File: config.mk
export PLATFORM = asap7
export DESIGN_NAME = latch_bank
export DESIGN_NICKNAME = d
export VERILOG_FILES = /design/src/rtl/latch_bank_pkg.sv /design/src/rtl/latch_bank_cell.sv /design/src/rtl/latch_bank.sv
export SDC_FILE = /design/constraint.sdc
export NUM_CORES = 1
export LEC_CHECK = 0
export BUFFER_PORTS_ARGS = -buffer_cell BUFx2_ASAP7_75t_R
export CAP_MARGIN = 20
export CORE_MARGIN = 2
export CORE_UTILIZATION = 40
export CORNER = TC
export DETAILED_ROUTE_END_ITERATION = 10
export GPL_TIMING_DRIVEN = 0
export PLACE_DENSITY = 0.75
export SLEW_MARGIN = 10
export SYNTH_ARGS = -nofsm -noshare
export SYNTH_HDL_FRONTEND = slang
export SYNTH_HIERARCHICAL = 1
export SYNTH_MINIMUM_KEEP_SIZE = 0
export SYNTH_SLANG_ARGS = --single-unit
File: constraint.sdc
# times in ps, capacitances in fF
create_clock -name clk -period 480 [get_ports clk]
set_clock_uncertainty 5 [all_clocks]
set_input_delay 96 -clock clk [delete_from_list [all_inputs] [get_ports clk]]
set_output_delay 96 -clock clk [all_outputs]
set_load 5 [all_outputs]
File: src/rtl/latch_bank_pkg.sv
// Shared types and defaults for the latch_bank channel register bank.
// Holds the per-channel op encoding and the clear > set > load priority decode.
package latch_bank_pkg;

  localparam int DEF_WIDTH    = 4;
  localparam int DEF_CHANNELS = 4;
  localparam int DEF_CNT_W    = 8;

  typedef enum logic [1:0] {
    OP_HOLD,
    OP_LOAD,
    OP_SET,
    OP_CLR
  } op_e;

  function automatic op_e decode_op(input logic aclr, input logic aset,
                                    input logic gate, input logic sel_bit);
    op_e op;
    op = OP_HOLD;
    if (sel_bit) begin
      if (aclr)      op = OP_CLR;
      else if (aset) op = OP_SET;
      else if (gate) op = OP_LOAD;
    end
    return op;
  endfunction

endpackage

File: src/rtl/latch_bank_cell.sv
// One WIDTH-bit channel register driven by a decoded op; latency one edge, no backpressure.
// o_chg is combinational: high when the pending op would alter the stored word.
module latch_bank_cell
  import latch_bank_pkg::*;
#(
  parameter int WIDTH = DEF_WIDTH
) (
  input  logic             clk,
  input  logic             rst_n,
  input  op_e              i_op,
  input  logic [WIDTH-1:0] i_data,
  output logic [WIDTH-1:0] o_q,
  output logic             o_chg
);

  logic [WIDTH-1:0] r_q;
  logic [WIDTH-1:0] w_nxt;

  always_comb begin
    w_nxt = r_q;
    case (i_op)
      OP_CLR:  w_nxt = '0;
      OP_SET:  w_nxt = '1;
      OP_LOAD: w_nxt = i_data;
      default: w_nxt = r_q;
    endcase
  end

  always_ff @(posedge clk or negedge rst_n) begin
    if (!rst_n) r_q <= '0;
    else        r_q <= w_nxt;
  end

  assign o_q   = r_q;
  assign o_chg = (w_nxt != r_q);

endmodule

File: src/rtl/latch_bank.sv
// Multi-channel set/clear/load register bank with change pulse, saturating update count and shadow.
// Latency one edge for q/changed/upd_cnt/q_snap; no backpressure. Shadow built only with LATCH_BANK_SNAP_EN.
module latch_bank
  import latch_bank_pkg::*;
#(
  parameter int WIDTH    = DEF_WIDTH,
  parameter int CHANNELS = DEF_CHANNELS,
  parameter int CNT_W    = DEF_CNT_W
) (
  input  logic                      clk,
  input  logic                      rst_n,
  input  logic [CHANNELS-1:0]       sel,
  input  logic                      aclr,
  input  logic                      aset,
  input  logic                      gate,
  input  logic [WIDTH-1:0]          data,
  input  logic                      snap,
  output logic [CHANNELS*WIDTH-1:0] q,
  output logic [CHANNELS*WIDTH-1:0] q_snap,
  output logic                      changed,
  output logic [CNT_W-1:0]          upd_cnt
);

  logic [CHANNELS*WIDTH-1:0] w_q;
  logic [CHANNELS-1:0]       w_chg;
  logic                      w_any_chg;
  logic                      r_changed;
  logic [CNT_W-1:0]          r_cnt;

  for (genvar i = 0; i < CHANNELS; i++) begin : g_ch
    op_e w_op;
    assign w_op = decode_op(aclr, aset, gate, sel[i]);

    latch_bank_cell #(.WIDTH(WIDTH)) u_cell (
      .clk    (clk),
      .rst_n  (rst_n),
      .i_op   (w_op),
      .i_data (data),
      .o_q    (w_q[i*WIDTH +: WIDTH]),
      .o_chg  (w_chg[i])
    );
  end

  assign w_any_chg = |w_chg;

  // Counter sticks at all-ones rather than wrapping.
  always_ff @(posedge clk or negedge rst_n) begin
    if (!rst_n) begin
      r_changed <= 1'b0;
      r_cnt     <= '0;
    end else begin
      r_changed <= w_any_chg;
      if (w_any_chg && (r_cnt != '1)) r_cnt <= r_cnt + CNT_W'(1);
    end
  end

`ifdef LATCH_BANK_SNAP_EN
  logic [CHANNELS*WIDTH-1:0] r_snap;

  always_ff @(posedge clk or negedge rst_n) begin
    if (!rst_n)    r_snap <= '0;
    else if (snap) r_snap <= w_q;
  end

  assign q_snap = r_snap;
`else
  logic w_unused_snap;
  assign w_unused_snap = snap;
  assign q_snap        = '0;
`endif

  assign q       = w_q;
  assign changed = r_changed;
  assign upd_cnt = r_cnt;

endmodule

==> impl_results.html <==
<table>
<tr><th>Metric</th><th>Value</th></tr>
<tr><th colspan="2">Critical path</th></tr>
<tr><td>Worst path depth</td><td>13</td></tr>
<tr><td>Critical R2R Launch</td><td>g_ch[0].u_cell/o_q[3]</td></tr>
<tr><td>Category of the most critical setup path</td><td>in -&gt; reg</td></tr>
<tr><td>Critical path launch point</td><td>aset</td></tr>
<tr><td>Slowest CP cell</td><td>AND3x2</td></tr>
<tr><td>Critical path data required time</td><td>about 510 ps</td></tr>
<tr><td>Arrival @ worst endpoint</td><td>395 ps</td></tr>
<tr><td>List of cells traversed by the critical path</td><td>BUFx2 -&gt; INVx1 -&gt; AO21x1 -&gt; AND2x2 -&gt; BUFx4f -&gt; INVx1 -&gt; AO32x1 -&gt; OAI22x1 -&gt; OR4x1 -&gt; BUFx3 -&gt; AND2x2 -&gt; AND3x2 -&gt; XNOR2x1</td></tr>
<tr><td>Element type at the critical path start</td><td>input port</td></tr>
<tr><td>Register-to-register setup slack</td><td>151 ps</td></tr>
<tr><td>Worst path buffer plus inverter count</td><td>5</td></tr>
<tr><td>Delay-heaviest family, CP</td><td>simple AND/OR/NAND/NOR gates</td></tr>
<tr><td>Critical Path Max Stage Delay</td><td>~35 ps</td></tr>
<tr><td>Worst-case reg-to-reg path depth</td><td>8</td></tr>
<tr><td>Critical path capture point type</td><td>flip-flop</td></tr>
<tr><td>Worst-path fanout max</td><td>8</td></tr>
<tr><td>Capture instance of the worst register-to-register path</td><td>upd_cnt[5]</td></tr>
<tr><td>Worst setup endpoint</td><td>upd_cnt[3]</td></tr>
<tr><th colspan="2">Placement</th></tr>
<tr><td>Pre-CTS setup slack</td><td>52.9 ps</td></tr>
<tr><td>Post-placement cell count</td><td>between 300 and 400</td></tr>
<tr><td>Detailed Place HPWL</td><td>roughly 450 um</td></tr>
<tr><td>IO Port Bufs</td><td>37</td></tr>
<tr><td>Placed Instance Area</td><td>33.0 um^2</td></tr>
<tr><td>Routability Congestion</td><td>0.561</td></tr>
<tr><th colspan="2">Synthesis</th></tr>
<tr><td>Fraction of synthesized cell area taken by the top area cell type</td><td>35.0%</td></tr>
<tr><td>Mean Syn Cell Area</td><td>roughly 0.13 um^2</td></tr>
<tr><td>Total standard cell area after synthesis</td><td>roughly 27 um^2</td></tr>
<tr><td>Yosys cell types</td><td>31</td></tr>
<tr><td>Yosys top cell by area</td><td>DFFASRHQNx1</td></tr>
<tr><td>Synth Instances</td><td>around 200</td></tr>
<tr><td>Synth async-reset ratio</td><td>between 90% and 100%</td></tr>
<tr><td>Top cells by area in the synthesized netlist</td><td>DFFASRHQNx1 (35%), XOR2x2 (9.5%), AOI22x1 (8.6%)</td></tr>
<tr><td>Sequential area share after synthesis</td><td>between 30% and 40%</td></tr>
<tr><td>Syn. warnings</td><td>36</td></tr>
<tr><td>Post-synthesis sequential element count</td><td>25</td></tr>
<tr><td>Most used flip-flop cell after synthesis</td><td>DFFASRHQNx1</td></tr>
<tr><th colspan="2">Clock network</th></tr>
<tr><td>Clock latency at the later pin of the worst-skew pair</td><td>slightly above 50 ps</td></tr>
<tr><td>CTS clk-pin slew, worst paths</td><td>~46 ps</td></tr>
<tr><td>Number of sinks driven by the clock tree</td><td>25</td></tr>
<tr><td>Buffers inserted during post-CTS setup optimization</td><td>0</td></tr>
<tr><td>TritonCTS clock tree</td><td>built</td></tr>
<tr><td>CTS root buf</td><td>BUFx2</td></tr>
<tr><td>Count of H-tree levels built during CTS</td><td>1</td></tr>
<tr><td>Number of cells upsized or downsized after cts</td><td>0</td></tr>
<tr><td>Max Root-Sink Buffers</td><td>2</td></tr>
<tr><td>Number of buffers added by the clock tree synthesis step</td><td>3</td></tr>
<tr><td>Number of hold buffers added after CTS</td><td>0</td></tr>
<tr><th colspan="2">Power</th></tr>
<tr><td>Internal</td><td>approximately 0.14 mW</td></tr>
<tr><td>Portion of total power attributed to sequential cells</td><td>37.2%</td></tr>
<tr><td>Peak supply drop</td><td>approximately 1.5 mV</td></tr>
<tr><td>Leakage Power</td><td>roughly 23 nW</td></tr>
<tr><td>Share of power burned in combinational logic</td><td>a little under 50%</td></tr>
<tr><td>Total power divided by cell area</td><td>about 7400 nW/um^2</td></tr>
<tr><td>Power consumption</td><td>0.247 mW</td></tr>
<tr><td>Switching share of total power</td><td>a little over two fifths</td></tr>
<tr><td>Switching power of the nets</td><td>0.108 mW</td></tr>
<tr><td>Clock Power Share</td><td>about 14%</td></tr>
<tr><th colspan="2">STA</th></tr>
<tr><td>Final period util</td><td>approximately 77%</td></tr>
<tr><td>Highest Clock Rate</td><td>around 2700 MHz</td></tr>
<tr><td>Max-slew headroom at the worst pin</td><td>between 60% and 70%</td></tr>
<tr><td>Final worst path period need</td><td>about 370 ps</td></tr>
<tr><td>Endpoints failing hold</td><td>0</td></tr>
<tr><td>Transition time at the pin with the least slew margin</td><td>113 ps</td></tr>
<tr><td>Post-route worst setup slack</td><td>roughly 110 ps</td></tr>
<tr><td>Max-slew violation count</td><td>0</td></tr>
<tr><td>Setup repair after global routing missed its margin</td><td>no</td></tr>
<tr><td>Final setup viols</td><td>0</td></tr>
<tr><td>Worst hold slack</td><td>47.1 ps</td></tr>
<tr><td>Setup TNS after final layout</td><td>0 ps</td></tr>
<tr><th colspan="2">Detailed routing</th></tr>
<tr><td>Routed len/inst</td><td>approximately 1.7 um</td></tr>
<tr><td>Residual DRC</td><td>0</td></tr>
<tr><td>Final routed wirelength across all metal layers</td><td>roughly 560 um</td></tr>
<tr><td>Ratio of routed vias to standard cells</td><td>5.93</td></tr>
<tr><td>Detailed Routing Iterations Pass 1</td><td>4</td></tr>
<tr><td>Total via count in the routed design</td><td>between 2000 and 2500</td></tr>
<tr><td>Number of violations reported at the end of detailed-routing iteration 0</td><td>68</td></tr>
<tr><td>Routed Antenna Nets</td><td>0</td></tr>
<tr><th colspan="2">Global routing</th></tr>
<tr><td>Number of global-route vias before repair</td><td>roughly 1900</td></tr>
<tr><td>Global-route wire length before repair</td><td>910 um</td></tr>
<tr><td>Maximum number of pins on one net before global-route repair</td><td>26</td></tr>
<tr><td>Overall fraction of global-route tracks in use</td><td>4.60%</td></tr>
<tr><td>Overflow left after global routing</td><td>0</td></tr>
<tr><th colspan="2">Floorplanning</th></tr>
<tr><td>Height of the chip</td><td>between 10 and 15 um</td></tr>
<tr><td>Width of the die</td><td>between 10 and 15 um</td></tr>
<tr><td>Top-level port count</td><td>55</td></tr>
<tr><td>Row count</td><td>29</td></tr>
<tr><td>Initial cell density of the core</td><td>around 42%</td></tr>
<tr><td>CORE AREA</td><td>approximately 64 um^2</td></tr>
<tr><td>Area enclosed by the die boundary</td><td>149 um^2</td></tr>
<tr><th colspan="2">Job</th></tr>
<tr><td>Maximum capacitance violations</td><td>0</td></tr>
<tr><th colspan="2">Run status</th></tr>
<tr><td>Run status</td><td>finished, final reports clean</td></tr>
<tr><th colspan="2">Layout</th></tr>
<tr><td># diodes</td><td>0</td></tr>
<tr><td>Final-stage net count</td><td>approximately 300</td></tr>
<tr><td>Most common library cell in the layout ignoring fill and taps</td><td>BUFx2</td></tr>
<tr><td>Filler Cell Count</td><td>between 300 and 400</td></tr>
<tr><td>Share of layout cells above drive strength 1</td><td>between 30% and 40%</td></tr>
<tr><td>Final standard cell utilization of the core</td><td>roughly 52%</td></tr>
<tr><td>Most frequent cells in the layout</td><td>BUFx2 (56), INVx1 (31), DFFASRHQNx1 (25), TIEHIx1 (25), NAND2x1 (17)</td></tr>
<tr><td>Total non-filler cell area in the finished layout</td><td>approximately 33 um^2</td></tr>
<tr><td>Non-filler cells, final</td><td>around 340</td></tr>
<tr><td>Relative area change from synthesis to final layout</td><td>23.4%</td></tr>
<tr><th colspan="2">Worst hold path</th></tr>
<tr><td>Min-delay worst type</td><td>in -&gt; async</td></tr>
</table>
[flip-flops by register name, indices dropped and copies added (netlist names)]
register         cells
upd_cnt              8
changed              1
g_ch.u_cell/o_q     16
[cells by family (layout without fill, tap and decap cells)]
logic type                count (synthesis)  count (layout)  share of synthesized area (%)
and+or+nand+nor                          49              49                           17.0
xor gates and xnor gates                 19              19                           11.4
buffers and inverters                    60             101                           14.4
AOI/OAI and AO/OA                        45              45                           21.2
DFF                                      25              25                           35.0
other                                     6              41                          0.970
[layout make-up]
class	count	area [um^2]	share of cell area, %
Tap cell	58	1.69	5.07
Sequential cell	25	9.48	28.4
Inverter	35	1.59	4.76
Buffer	25	2.30	6.90
Tie cell	41	1.79	5.37
Multi-Input combinational cell	113	13.4	40.2
Clock buffer	4	0.423	1.27
Timing Repair Buffer	37	2.70	8.08
[routing by layer]
metal	global-route usage, %	share of wire, %	routed length (um)	up-vias
M3	9.25	48	270	95
M5	2.37	7.1	40	0
M2	9.70	37	211	1105
M4	1.01	7.1	40	39
M7	0	0	0	-
M6	0	0	0	0
M1	-	-	-	767
[cells in the mapped netlist, types with 2 or more instances]
| master | n |
|---|---|
| AOI22x1 | 16 |
| XNOR2x1 | 2 |
| AO32x1 | 8 |
| BUFx4f | 4 |
| OR3x1 | 2 |
| AND2x2 | 6 |
| OR4x1 | 3 |
| OAI21x1 | 8 |
| DFFASRHQNx1 | 25 |
| NAND2x1 | 17 |
| XOR2x2 | 16 |
| BUFx6f | 4 |
| INVx1 | 31 |
| AOI21x1 | 3 |
| TIEHIx1 | 5 |
| INVx2 | 4 |
| NOR2x1 | 8 |
| AND4x1 | 7 |
| OAI22x1 | 4 |
| OA21x2 | 5 |
| BUFx2 | 16 |
[power groups by stage]
stage / Combinational (mW) / Sequential [mW] / Clock [mW]
after detailed placement: 0.121 / 0.0939 / 0
after global placement: 0.120 / 0.0935 / 0
after CTS: 0.121 / 0.0916 / 0.0356
after global routing: 0.126 / 0.0931 / 0.0378
final: 0.120 / 0.0917 / 0.0348
after floorplan: 0.0964 / 0.0916 / 0
[worst reg2reg max path, delay by kind of cell, from the launching register on]
| kind | cells | stage delay (ps) |
|---|---|---|
| flops | 1 | 88 |
| simple gates | 3 | 86 |
| buf+inv | 1 | 25 |
| xor+xnor | 2 | 70 |
| compound gates | 2 | 42 |
[worst min-delay path by stage]
stage | end | start | depth (start not counted) | slack (ps)
floorplan | upd_cnt[7] | upd_cnt[7] | 1 | 55
global placement | upd_cnt[7] | upd_cnt[7] | 1 | 58
detailed placement | upd_cnt[6] | upd_cnt[6] | 1 | 60
CTS | upd_cnt[3] | rst_n | 1 | 49
global route | upd_cnt[2] | rst_n | 1 | 48
finish | upd_cnt[2] | rst_n | 1 | 47
No activity file was read; power rests on OpenSTA's default activity.
